$ cat config.mk
export PLATFORM = asap7
export DESIGN_NAME = leaf_xbar_scheduler_flat
export DESIGN_NICKNAME = d
export VERILOG_FILES = /design/src/rtl/leaf_sched_pkg.sv /design/src/rtl/leaf_xbar_scheduler_if.sv /design/src/rtl/rr_pick5.sv /design/src/rtl/leaf_xbar_scheduler.sv /design/src/flat_wrapper.sv
export SDC_FILE = /design/constraint.sdc
export NUM_CORES = 1
export LEC_CHECK = 0
export ABC_AREA = 1
export BUFFER_PORTS_ARGS = -buffer_cell BUFx2_ASAP7_75t_R
export CAP_MARGIN = 20
export CORE_ASPECT_RATIO = 0.5
export CORE_UTILIZATION = 63
export CORNER = BC
export CTS_CLUSTER_DIAMETER = 5
export DETAILED_ROUTE_END_ITERATION = 10
export GPL_ROUTABILITY_DRIVEN = 1
export GPL_TIMING_DRIVEN = 0
export PLACE_DENSITY = 0.87
export SYNTH_ARGS = -nofsm -noshare
export SYNTH_HDL_FRONTEND = slang
export SYNTH_SLANG_ARGS = --single-unit
$ cat constraint.sdc
# times in ps, capacitances in fF
create_clock -name clk -period 780 [get_ports clk]
set_input_delay 39 -clock clk [delete_from_list [all_inputs] [get_ports clk]]
set_output_delay 39 -clock clk [all_outputs]
set_load 2 [all_outputs]
$ cat src/rtl/leaf_sched_pkg.sv
// Shared types and constants for the leaf crossbar scheduler.
package leaf_sched_pkg;

    localparam int         NUM_REQ  = 5;
    localparam logic [2:0] NO_GRANT = 3'd7;

    typedef enum logic [1:0] {
        IDLE    = 2'd0,
        GRANT   = 2'd1,
        RELEASE = 2'd2
    } state_t;

    typedef enum logic [1:0] {
        DIR_IDLE = 2'b00,
        DIR_DOWN = 2'b01,
        DIR_UP   = 2'b10,
        DIR_LOOP = 2'b11
    } dir_t;

endpackage

$ cat src/rtl/leaf_xbar_scheduler_if.sv
// Request/target-ready inputs and grant/direction outputs of the leaf crossbar scheduler.
interface leaf_xbar_scheduler_if;

    logic [4:0] req_valid;
    logic [5:0] gpu_dest_addr;
    logic       gpu_ready;
    logic [3:0] spine_ready;
    logic [4:0] grant;
    logic [2:0] current_grant;
    logic [1:0] direction;
    logic [1:0] up_port;
    logic       xfer;

    modport master (
        output req_valid, gpu_dest_addr, gpu_ready, spine_ready,
        input  grant, current_grant, direction, up_port, xfer
    );

    modport slave (
        input  req_valid, gpu_dest_addr, gpu_ready, spine_ready,
        output grant, current_grant, direction, up_port, xfer
    );

endinterface

$ cat src/rtl/rr_pick5.sv
// Rotating-priority picker: first set request at or after ptr, searching upward modulo 5.
module rr_pick5
    import leaf_sched_pkg::*;
(
    input  logic [4:0] req,
    input  logic [2:0] ptr,
    output logic [4:0] winner,
    output logic [2:0] idx
);

    logic       found;
    logic [3:0] sum;
    logic [2:0] slot;

    always_comb begin
        winner = '0;
        idx    = NO_GRANT;
        found  = 1'b0;
        sum    = '0;
        slot   = '0;
        for (int i = 0; i < NUM_REQ; i++) begin
            sum = {1'b0, ptr} + 4'(i);
            if (sum >= 4'(NUM_REQ)) sum = sum - 4'(NUM_REQ);
            slot = sum[2:0];
            if (!found && req[slot]) begin
                found        = 1'b1;
                winner[slot] = 1'b1;
                idx          = slot;
            end
        end
    end

endmodule

$ cat src/rtl/leaf_xbar_scheduler.sv
// Round-robin, burst-bounded scheduler for the shared leaf crossbar.
// Optional stall watchdog enabled by defining LEAF_SCHED_WDOG_EN.
module leaf_xbar_scheduler
    import leaf_sched_pkg::*;
#(
    parameter logic [3:0] GROUP_ID       = 4'b1000,
    parameter int         BURST_MAX      = 4,
    parameter int         TIMEOUT_CYCLES = 16
) (
    input  logic                  clk,
    input  logic                  reset,
    input  logic                  arb_enable,
    leaf_xbar_scheduler_if.slave  bus,
    output logic                  busy,
    output logic                  timeout_err
);

    if (BURST_MAX < 1 || BURST_MAX > 15) begin : g_bad_burst
        $error("BURST_MAX must be 1..15");
    end
    if (TIMEOUT_CYCLES < 2 || TIMEOUT_CYCLES > 255) begin : g_bad_timeout
        $error("TIMEOUT_CYCLES must be 2..255");
    end

    state_t     state_q, state_d;
    logic [2:0] ptr_q, ptr_d;
    logic [3:0] beat_q, beat_d;
    logic [4:0] grant_q, grant_d;
    logic [2:0] cur_q, cur_d;
    dir_t       dir_q, dir_d;
    logic [1:0] up_q, up_d;
    logic       tout_q, tout_d;

    logic [4:0] pick_onehot;
    logic [2:0] pick_idx;
    logic       target_ready, req_held, xfer, last_beat, stall_hit;

    rr_pick5 u_pick (
        .req    (bus.req_valid),
        .ptr    (ptr_q),
        .winner (pick_onehot),
        .idx    (pick_idx)
    );

    // Target selection comes from the direction latched at grant time, not live address.
    always_comb begin
        target_ready = 1'b0;
        case (dir_q)
            DIR_UP:             target_ready = bus.spine_ready[up_q];
            DIR_DOWN, DIR_LOOP: target_ready = bus.gpu_ready;
            default:            target_ready = 1'b0;
        endcase
    end

    assign req_held  = |(grant_q & bus.req_valid);
    assign xfer      = (state_q == GRANT) && req_held && target_ready;
    assign last_beat = xfer && ((beat_q + 4'd1) == 4'(BURST_MAX));

`ifdef LEAF_SCHED_WDOG_EN
    logic [7:0] stall_q, stall_d;

    always_comb begin
        stall_d   = '0;
        stall_hit = 1'b0;
        if (state_q == GRANT) begin
            stall_d = stall_q;
            if (xfer) begin
                stall_d = '0;
            end else if (req_held && !target_ready) begin
                stall_d   = stall_q + 8'd1;
                stall_hit = (stall_d == 8'(TIMEOUT_CYCLES));
            end
        end
    end

    always_ff @(posedge clk) begin
        if (reset) stall_q <= '0;
        else       stall_q <= stall_d;
    end
`else
    assign stall_hit = 1'b0;
`endif

    always_comb begin
        // NOTE: every output of this block gets a default first so no path infers a latch.
        state_d = state_q;
        ptr_d   = ptr_q;
        beat_d  = beat_q;
        grant_d = grant_q;
        cur_d   = cur_q;
        dir_d   = dir_q;
        up_d    = up_q;
        tout_d  = 1'b0;
        case (state_q)
            IDLE, RELEASE: begin
                state_d = IDLE;
                grant_d = '0;
                cur_d   = NO_GRANT;
                dir_d   = DIR_IDLE;
                if (arb_enable && (bus.req_valid != '0)) begin
                    state_d = GRANT;
                    grant_d = pick_onehot;
                    cur_d   = pick_idx;
                    beat_d  = '0;
                    if (pick_idx != 3'd0) begin
                        dir_d = DIR_DOWN;
                    end else if (bus.gpu_dest_addr[5:2] == GROUP_ID) begin
                        dir_d = DIR_LOOP;
                    end else begin
                        dir_d = DIR_UP;
                        up_d  = bus.gpu_dest_addr[1:0];
                    end
                end
            end
            GRANT: begin
                if (xfer) beat_d = beat_q + 4'd1;
                if (!req_held || last_beat || stall_hit) begin
                    state_d = RELEASE;
                    grant_d = '0;
                    cur_d   = NO_GRANT;
                    dir_d   = DIR_IDLE;
                    ptr_d   = (cur_q == 3'd4) ? 3'd0 : cur_q + 3'd1;
                    tout_d  = stall_hit;
                end
            end
            default: state_d = IDLE;
        endcase
    end

    always_ff @(posedge clk) begin
        // NOTE: non-blocking so every flop samples the pre-edge values computed above.
        if (reset) begin
            state_q <= IDLE;
            ptr_q   <= '0;
            beat_q  <= '0;
            grant_q <= '0;
            cur_q   <= NO_GRANT;
            dir_q   <= DIR_IDLE;
            up_q    <= '0;
            tout_q  <= 1'b0;
        end else begin
            state_q <= state_d;
            ptr_q   <= ptr_d;
            beat_q  <= beat_d;
            grant_q <= grant_d;
            cur_q   <= cur_d;
            dir_q   <= dir_d;
            up_q    <= up_d;
            tout_q  <= tout_d;
        end
    end

    assign bus.grant         = grant_q;
    assign bus.current_grant = cur_q;
    assign bus.direction     = dir_q;
    assign bus.up_port       = up_q;
    assign bus.xfer          = xfer;
    assign busy              = (state_q == GRANT);
    assign timeout_err       = tout_q;

endmodule

$ cat src/flat_wrapper.sv
// flat-port wrapper written by rule: the top's interface ports become plain ports
module leaf_xbar_scheduler_flat import leaf_sched_pkg::*;
#(
    parameter logic [3:0] GROUP_ID       = 4'b1000,
    parameter int         BURST_MAX      = 4,
    parameter int         TIMEOUT_CYCLES = 16
)
  (clk, reset, arb_enable, busy, timeout_err, bus_req_valid, bus_gpu_dest_addr, bus_gpu_ready, bus_spine_ready, bus_grant, bus_current_grant, bus_direction, bus_up_port, bus_xfer);
  leaf_xbar_scheduler_if bus_i ();
  input  logic clk;
  input  logic reset;
  input  logic arb_enable;
  output logic busy;
  output logic timeout_err;
  input wire logic [$bits(bus_i.req_valid)-1:0] bus_req_valid;
  input wire logic [$bits(bus_i.gpu_dest_addr)-1:0] bus_gpu_dest_addr;
  input wire logic [$bits(bus_i.gpu_ready)-1:0] bus_gpu_ready;
  input wire logic [$bits(bus_i.spine_ready)-1:0] bus_spine_ready;
  output wire logic [$bits(bus_i.grant)-1:0] bus_grant;
  output wire logic [$bits(bus_i.current_grant)-1:0] bus_current_grant;
  output wire logic [$bits(bus_i.direction)-1:0] bus_direction;
  output wire logic [$bits(bus_i.up_port)-1:0] bus_up_port;
  output wire logic [$bits(bus_i.xfer)-1:0] bus_xfer;
  assign bus_i.req_valid = bus_req_valid;
  assign bus_i.gpu_dest_addr = bus_gpu_dest_addr;
  assign bus_i.gpu_ready = bus_gpu_ready;
  assign bus_i.spine_ready = bus_spine_ready;
  assign bus_grant = bus_i.grant;
  assign bus_current_grant = bus_i.current_grant;
  assign bus_direction = bus_i.direction;
  assign bus_up_port = bus_i.up_port;
  assign bus_xfer = bus_i.xfer;
  leaf_xbar_scheduler #(.GROUP_ID(GROUP_ID), .BURST_MAX(BURST_MAX), .TIMEOUT_CYCLES(TIMEOUT_CYCLES)) u_core (.clk(clk), .reset(reset), .arb_enable(arb_enable), .bus(bus_i), .busy(busy), .timeout_err(timeout_err));
endmodule
Word level (Yosys, flattened, before mapping)
Index checks and enable logic that the tools add are counted.

Output and inout port bits: 15. Input port bits: 19. Register bits: 21.

Bitwise logic cells: 7. Multiplexer cells: 60. Add/subtract/negate cells: 11. Eq/ne operators: 11. Reductions and logical operators: 30. $lt $le $gt $ge: 16.

Operator list (number): 2-to-1 mux 3 bit (13); 2-to-1 mux 5 bit (7); less-than comparator 3 x 4 -> 1 bit, second input constant (5); bitwise OR 5 bit (4); 2-to-1 mux 1 bit (17); greater-or-equal comparator 4 x 3 -> 1 bit, second input constant (4); binary-select mux 1 bit (select 3 bit) (5); demux 1 bit (select 3 bit) (5); greater-or-equal comparator 3 x 1 -> 1 bit, second input constant (5); subtractor 3 bit, second input constant (5); logical AND 1 bit (13); one-hot mux 5 bit (2 select lines) (1); adder 3 x 2 -> 4 bit, second input constant (2); 2-to-1 mux 2 bit (4); 2-to-1 mux 4 bit (2); one-hot mux 2 bit (2 select lines) (2); one-hot mux 4 bit (2 select lines) (1); equality test 2 bit, second input constant (3); != test 2 x 1 -> 1 bit, second input constant (3); one-hot mux 3 bit (2 select lines) (1); bitwise AND 5 bit (1); logical NOT 1 bit (5); nonzero test 5 bit (1); OR reduction 5 bit (1); other kinds (21) (25).

Depth between registers and ports, before layout
Gate-level depths: netlist of run 1.

Depth in word-level cells: 21. Gate-level depth with buffers: 15. Mapped depth without buffers: 14.

Hierarchy
From an unflattened synthesis of run 1, not the netlist that was laid out.

Cell total of the unflattened synthesis: 334. Area total of the unflattened synthesis: 36.202 um2.

By module, submodules not included: leaf_xbar_scheduler (cells each 165, instances 1, area each 19.639 um2); rr_pick5 (cells each 169, instances 1, area each 16.563 um2).

Worst setup path before layout of run 1
Ideal clock, no wire load.

Path kind: register to register. Start point: register u_core.ptr_q[1]. End point: register u_core.dir_q[0], in the netlist u_core.bus.direction[0]. Path slack: 513.9 ps. Library setup time: 15.1 ps. Clock period less this slack: 266.1 ps. Stages on the path, launching flop included: 15. Arrival: 251.1 ps. Data required time: 764.9 ps. Cell sequence: DFFHQNx1 -> BUFx6f -> AND2x4 -> NOR2x2 -> OAI21x1 -> INVx2 -> NOR2x1 -> OAI21x1 -> INVx3 -> NAND3x2 -> NOR3x2 -> NOR2x1 -> AOI21x1 -> NOR2x1 -> OA21x2.

Word-level cells in the longest chain between the ends: 21. Elaborated cells between the ends (all ways): 50. Those cells by class: add/sub (9); order compare (5); mux (27); reduce/logical (9).

Ends and longest elaborated chain: start: declaration (line leaf_xbar_scheduler.sv:26) `logic [2:0] ptr_q, ptr_d;`; start signal: assignment (line leaf_xbar_scheduler.sv:143) `ptr_q <= ptr_d;`; parallel branches: the longest is 16 deep, another holds adder 3 x 1 -> 4 bit; 2-to-1 mux 3 bit (*) (line rr_pick5.sv:25) `if (!found && req[slot]) begin`; nonzero test 3 bit (*) (line leaf_xbar_scheduler.sv:105) `if (pick_idx != 3'd0) begin`; 2-to-1 mux 2 bit (*) (line leaf_xbar_scheduler.sv:105); 2-to-1 mux 2 bit (*) (line leaf_xbar_scheduler.sv:100) `if (arb_enable && (bus.req_valid != '0)) begin`; one-hot mux 2 bit (2 select lines) (*) (line leaf_xbar_scheduler.sv:94) `case (state_q)`; end signal: assignment (line leaf_xbar_scheduler.sv:147) `dir_q <= dir_d;`; end: declaration (line leaf_xbar_scheduler.sv:30) `dir_t dir_q, dir_d;`.

Every way passes the cells marked *. The select of a mux whose other input is x is not followed. A chain may end at the register's enable or synchronous reset.

Final worst setup path of run 1
Start point: register u_core.ptr_q[1]. End point: register u_core.up_q[1], in the netlist u_core.bus.up_port[1].

Word-level cells in the longest chain between the ends: 20. Elaborated cells between the ends (all ways): 49. Those cells by class: add/sub (9); order compare (5); mux (24); bitwise (1); reduce/logical (10).

Ends and longest elaborated chain: parallel branches: the longest is 16 deep, another holds adder 3 x 1 -> 4 bit; 2-to-1 mux 3 bit (*) (line rr_pick5.sv:25); nonzero test 3 bit (*) (line leaf_xbar_scheduler.sv:105); NOT 1 bit (no line) (*); AND reduction 4 bit (no line) (*); end signal: assignment (line leaf_xbar_scheduler.sv:148) `up_q <= up_d;`; end: declaration (line leaf_xbar_scheduler.sv:31) `logic [1:0] up_q, up_d;`.

Marks and branches as above.

==> results of run 1 <==
## flip-flops by register name (all words and copies together) (netlist names)
register	count
u_core.beat_q	4
u_core.ptr_q	3
u_core.bus.direction	1
u_core.state_q	2
u_core.bus.up_port	2
u_core.bus.grant	5
u_core.bus.current_grant	3
## worst max-delay path: stages, from the launching register on
cell and delay [ps]:
DFFHQNx1 51, BUFx6f 21, INVx2 12, AND3x1 21, INVx1 24, OAI21x1 14, OAI21x1 27, INVx3 15
NAND3x1 25, NOR2x1 13, NOR2x1 11, NAND2x1 10, OAI21x1 14, OAI21x1 11, AOI21x1 9
## synth_stat cells
master,instances,area share [%]
BUFx6f,4,1.8
NOR2x2,5,2.2
DFFHQNx1,20,18
NAND2x2,2,0.88
NOR2x1,38,10
NAND2x1,25,6.6
NAND3x2,1,0.88
INVx1,47,6.2
OAI22x1,1,0.44
XNOR2x2,1,0.48
NOR3x2,1,0.88
AOI22x1,2,0.88
AO21x1,17,4.5
AO22x1,1,0.40
AND3x1,12,3.2
OA21x2,19,5.8
AND2x4,2,0.88
OR5x1,1,0.35
XOR2x1,1,0.53
AOI221x1,1,0.61
INVx2,4,0.70
TIELOx1,1,0.13
NOR3x1,5,2.4
OR4x1,2,0.61
OAI21x1,34,12
BUFx2,5,1.1
AOI21x1,29,10
AND2x2,8,2.1
INVx3,3,0.66
NAND3x1,7,3.4
XOR2x2,3,1.4
OA211x2,1,0.35
## logic make-up (layout without fill, tap and decap cells)
kind of cell           after synthesis  in the layout  synth area share (%)
AO/OA/AOI/OAI                      105            105                  35.1
XOR/XNOR                             5              5                  2.46
buffers and inverters               63             97                  10.4
flip-flops                          20             20                  17.6
other                                1              1                 0.132
AND/OR/NAND/NOR                    109            109                  34.3
## worst max path at each step
| stage | startpoint | endpoint | depth (start not counted) | slack [ps] |
|---|---|---|---|---|
| 2_1_floorplan | u_core.ptr_q[1] | u_core.bus.direction[0] | 14 | 514 |
| 3_3_place_gp | u_core.ptr_q[1] | u_core.bus.direction[0] | 13 | 494 |
| 3_5_place_dp | u_core.ptr_q[1] | u_core.bus.direction[0] | 13 | 493 |
| 4_1_cts | u_core.ptr_q[1] | u_core.bus.up_port[1] | 14 | 490 |
| 5_1_grt | u_core.ptr_q[1] | u_core.bus.up_port[1] | 14 | 473 |
| 6_report | u_core.ptr_q[1] | u_core.bus.up_port[1] | 14 | 487 |
## power groups by stage
stage / logic (W) / clock network (W) / registers, W
2_1_floorplan: 0.000102 / 0 / 0.0000476
3_3_place_gp: 0.000114 / 0 / 0.0000478
3_5_place_dp: 0.000115 / 0 / 0.0000479
4_1_cts: 0.000116 / 0.0000207 / 0.0000463
5_1_grt: 0.000121 / 0.0000217 / 0.0000465
6_report: 0.000116 / 0.0000208 / 0.0000463
## per-layer routing
metal	vias up	GRT usage, %
M1	1052	-
M2	1362	23.5
M3	186	19.3
M4	22	1.28
M5	0	2.69
M6	0	0
M7	-	0
## per-stage QoR
| step | cell area (um^2) | power (W) | util (%) |
|---|---|---|---|
| CTS | 36.8 | 0.000183 | 74.2 |
| global route | 36.8 | 0.000189 | 74.2 |
| global placement | 36.5 | 0.000162 | 73.5 |
| floorplan | 33.2 | 0.000149 | - |
| detailed placement | 36.5 | 0.000163 | 73.5 |
| finish | 36.8 | 0.000183 | 74.2 |
## area by class of cell
class,count,area share (%)
Multi-Input combinational cell,219,64.9
Sequential cell,20,15.9
Clock buffer,4,0.912
Tie cell,1,0.119
Buffer,9,2.58
Timing Repair Buffer,30,5.95
Inverter,54,6.82
Tap cell,36,2.85
==> flow_summary_export.csv, run 1 <==
group,metric,value,unit
placement,gp_congestion,0.529,
pwr,p_seq_share,25.3,%
status,status,"finished, final reports clean",
yosys,synth_seq_cells,20,
yosys,yosysWarnings,1,
pwr,power.internal,0.0000933,W
floorplan,die_h,7.13,um
timing,rsz0062_at_grt,"no",
pwr,leakage,22.9,nW
final_layout,syn_to_final_growth,10.8,%
pwr,p_sw_share,49.0,%
worst_hold_path,hp-class,"primary input to register",
placement,place_inst,369,
clock_tree,htreeDepth,1,
detailed_routing,route.detailed.drc,0,
setup_path,start_kind,"register",
final_layout,final_common_cell,"INVx1",
detailed_routing,route.m3.wl,312,um
clock_tree,cts-buffers-inserted,3,
clock_tree,cts_resized,0,
clock_tree,cts_setup_buffers,0,
timing,fin_crit_sh,37.6,%
pwr,p_sw,0.0000897,W
final_layout,nNetsFinal,357,
global_route,grt_max_degree,12,
clock_tree,clockRootBuffer,"BUFx2",
timing,finalMaxSlewViolations,0,
timing,tightest_slew,80.9,ps
floorplan,rows,18,
global_route,grt_overflow_total,0,
detailed_routing,wl_m4,76,um
global_route,grt_pass1_wl,1120,um
setup_path,r2r_start,"u_core.ptr_q[1]",
setup_path,r2r_cells,14,
floorplan,core_area,49.6,um^2
detailed_routing,routedWlPerCell,1.76,um
timing,setup_violations,0,
clock_tree,clk_pin_slew_worst_paths,26,ps
setup_path,end_kind,"register",
setup_path,regToRegEndpoint,"u_core.bus.up_port[1]",
worst_hold_path,min_from,"reset",
timing,setup_tns,0,ps
timing,fin_hold_ws,18.2,ps
final_layout,multi_input_area,23.9,um^2
clock_tree,cts_tree,"built",
yosys,synth_nets,322,
placement,post-dp-hpwl,554,um
final_layout,fin_cells,373,
placement,place_ws,493,ps
yosys,synth.yosys.seq_area_share,17.6,%
worst_hold_path,min_to,"u_core.bus.grant[1]",
timing,setup_ws,487,ps
final_layout,layout_common_cells,"47 x INVx1, 38 x NOR2x1, 38 x BUFx2, 34 x OAI21x1, 29 x AOI21x1",
worst_hold_path,hold_depth,2,
setup_path,worst-setup-path-type,"register to register",
setup_path,r2r_slack,487,ps
detailed_routing,vias_per_cell,7.03,
detailed_routing,top_layer,"M5",
final_layout,diodes,0,
clock_tree,cts.sinks,20,
detailed_routing,first_pass_iters,2,
timing,max_slew_margin,74.7,%
floorplan,dieArea,87.5,um^2
detailed_routing,drt-total-wl,656,um
clock_tree,clk_latency,35,ps
timing,clock_skew,2.88,ps
pwr,ir_drop,1.65,mV
floorplan,dieWidth,12.3,um
detailed_routing,wirelength_m2,244,um
setup_path,crit_fanout,10,
pwr,pwr-share-clk,11.4,%
setup_path,arrival,318,ps
detailed_routing,drtIter0Drc,44,
final_layout,fill_cells,276,
detailed_routing,vias,2622,
timing,fin_crit,293,ps
global_route,grt_pass1_vias,2498,
detailed_routing,ant_nets,0,
final_layout,drive_gt1_share,27.6,%
timing,max_freq,3410,MHz
pwr,power_density,4970,nW/um^2
placement,numPortBuffers,30,
clock_tree,cts-hold-fix-buffers,0,
final_layout,seqCellArea,5.83,um^2
floorplan,initial_core_util,67.0,%
yosys,synth_cells,303,
floorplan,pin_count,34,
pwr,comb_power_share,63.3,%
yosys,avgSynthCellArea,0.110,um^2
yosys,synth_cell_type_count,32,
setup_path,required,805,ps
yosys,netlist_area,33.2,um^2
timing,finalHoldViolCount,0,
global_route,track_usage,9.67,%
clock_tree,clock_path_buffers,2,
run,maxCapViolations,0,
(Power assumes the default switching activity.)
==> run 2: changes to the inputs <==
Settings changed: CORE_UTILIZATION 63 to 53, PLACE_DENSITY 0.87 to 0.79.
Clock period 780 ps to 242 ps, I/O delays scaled along.
==> run 2 against run 1 <==
- the run now ends with negative setup slack unresolved
- hold slack worse by 16 ps
- clock skew is 1.1 ps lower
- critical path depth stayed put
- register-to-register slack worse by 520 ps
- non-clock buffer count is 42 higher
- design area is 14% higher
- sequential cell count stayed put
- cell count is 12% higher
- critical path type unchanged
==> flow_summary_export.csv, run 2 (synthesized netlist as in run 1, its figures left out) <==
group,metric,value,unit
setup_path,path_cells,"BUFx6f, XNOR2x2, BUFx6f, OAI21x1, AOI21x1, OAI21x1, NAND2x2, BUFx3, NOR3x1, NOR3x1, OAI21x1, AOI21x1, OAI21x1, NAND2x1",
placement,gp_congestion,0.522,
detailed_routing,first_pass_iters,3,
setup_path,cp.depth,14,
pwr,ir_drop,8.34,mV
status,status,"complete, but fails checks",
timing,max_freq,3600,MHz
detailed_routing,drt-total-wl,796,um
setup_path,arrival,310,ps
detailed_routing,routedWlPerCell,1.90,um
timing,tightest_slew,82.6,ps
final_layout,multi_input_area,24.7,um^2
final_layout,fin_cells,419,
global_route,grt_pass1_wl,1290,um
global_route,track_usage,9.77,%
clock_tree,clockRootBuffer,"BUFx4",
setup_path,required,275,ps
clock_tree,cts.sinks,20,
detailed_routing,route.m3.wl,408,um
timing,fin_crit,277,ps
final_layout,layout_common_cells,"40 x INVx1, 40 x BUFx2, 34 x OAI21x1, 33 x NOR2x1, 29 x AOI21x1",
floorplan,die_h,7.60,um
timing,rsz0062_at_grt,"yes",
final_layout,fill_cells,298,
clock_tree,htreeDepth,1,
timing,finalHoldViolCount,0,
final_layout,drive_gt1_share,40.4,%
clock_tree,clk_latency,39,ps
timing,setup_tns,-351,ps
global_route,grt_pass1_vias,2726,
setup_path,end_kind,"register",
setup_path,cp_common_cell,"OAI21x1",
detailed_routing,wl_m4,74,um
detailed_routing,vias,2854,
setup_path,cpPeakStageDelay,46,ps
detailed_routing,route.detailed.drc,0,
final_layout,largest_register_ffs,5,
floorplan,core_area,60.1,um^2
setup_path,critPathBufInv,3,
final_layout,diodes,0,
final_layout,syn_to_final_growth,26.6,%
setup_path,worst-setup-path-type,"register to register",
run,maxCapViolations,0,
clock_tree,cts_tree,"built",
floorplan,initial_core_util,55.3,%
clock_tree,cts-buffers-inserted,3,
floorplan,rows,20,
final_layout,nNetsFinal,399,
detailed_routing,ant_nets,0,
global_route,grt_overflow_total,0,
worst_hold_path,hp-class,"primary input to register",
detailed_routing,vias_per_cell,6.81,
timing,fin_hold_ws,2.01,ps
pwr,power_density,17100,nW/um^2
pwr,finalPower,0.000721,W
clock_tree,clock_path_buffers,2,
setup_path,r2r_cells,14,
floorplan,dieArea,100,um^2
setup_path,slowest_stage,"DFFHQNx1",
floorplan,dieWidth,13.2,um
placement,post-dp-hpwl,577,um
floorplan,pin_count,34,
timing,setup_ws,-35.5,ps
status,failed_checks,"negative setup slack",
detailed_routing,wirelength_m2,294,um
setup_path,crit_fanout,7,
placement,place_inst,373,
detailed_routing,drtIter0Drc,45,
timing,finalMaxSlewViolations,0,
setup_path,start_kind,"register",
timing,max_slew_margin,74.2,%
timing,setup_violations,11,
global_route,grt_max_degree,12,
final_layout,seqCellArea,5.83,um^2
placement,numPortBuffers,30,
setup_path,crit_family,"compound AO/OA/AOI/OAI gates",
clock_tree,clk_pin_slew_worst_paths,17,ps
timing,clock_skew,1.80,ps
timing,fin_crit_sh,115,%
pwr,leakage,28.6,nW
worst_hold_path,hold_depth,4,
[run 2: cell types whose count changed in the layout (fill, tap and decap cells not counted), moves of 2 or more]
cell / before / now
AND3x1: 12 / 10
BUFx2: 38 / 40
BUFx3: 0 / 28
BUFx4: 0 / 3
BUFx6f: 4 / 13
INVx1: 47 / 40
INVx2: 4 / 11
INVx3: 3 / 1
INVx4: 0 / 2
NOR2x1: 38 / 33
NOR2x2: 5 / 10
[run 2: power by group]
group	switching (W)	internal [W]
sequential	0.00000886	0.000141
combinational	0.000282	0.000209
clock	0.0000404	0.0000398
total	0.000332	0.000389
[run 2: metrics by stage]
stage                     area (um^2)  worst slack, ps  utilization, %
after floorplan                  33.2            -22.9               -
after global placement           36.6            -38.8            60.9
after detailed placement         36.6            -43.5            60.9
after CTS                        41.7            -28.5            69.5
after global routing             42.1            -43.2            70.0
final                            42.1            -35.5            70.0
[run 2: worst paths after layout]
path | start | to | slack [ps]
setup / recovery | u_core.ptr_q[0] | u_core.bus.current_grant[1] | -35
hold / removal | reset | u_core.ptr_q[0] | 2
setup reg to reg | u_core.ptr_q[0] | u_core.bus.current_grant[1] | -35
hold reg to reg | u_core.beat_q[1] | u_core.beat_q[1] | 47
[run 2: timing repair]
action,CTS,global route
pin swaps,38,8
endpoints found under the setup margin,11,11
gates resized for setup,23,2
cloned,2,0
hold buffers,4,1
setup buffers,33,2
endpoints found under the hold margin,6,1
[run 2: area by class of cell]
| cell class | instances | area share [%] |
|---|---|---|
| buffer | 9 | 2.25 |
| clock buffer | 4 | 1.01 |
| inverter | 54 | 6.27 |
| multi-input combinational | 219 | 58.7 |
| sequential | 20 | 13.9 |
| tap | 40 | 2.77 |
| tie | 1 | 0.104 |
| timing repair buffer | 72 | 15.0 |
[run 2: worst register-to-register path, stage delays in order (launching register included)]
cell and delay, ps:
DFFHQNx1 46, BUFx6f 18, XNOR2x2 37, BUFx6f 19, OAI21x1 8, AOI21x1 12
OAI21x1 15, NAND2x2 25, BUFx3 23, NOR3x1 14, NOR3x1 16, OAI21x1 10
AOI21x1 11, OAI21x1 9, NAND2x1 9
[run 2: per-layer routing]
| metal | global-route usage [%] | vias to the layer above | share of wire, % |
|---|---|---|---|
| M7 | 0 | - | 0 |
| M6 | 0 | 0 | 0 |
| M5 | 2.10 | 0 | 2.3 |
| M4 | 1.65 | 31 | 9.3 |
| M3 | 20.9 | 189 | 51 |
| M2 | 22.5 | 1500 | 37 |
| M1 | - | 1134 | - |
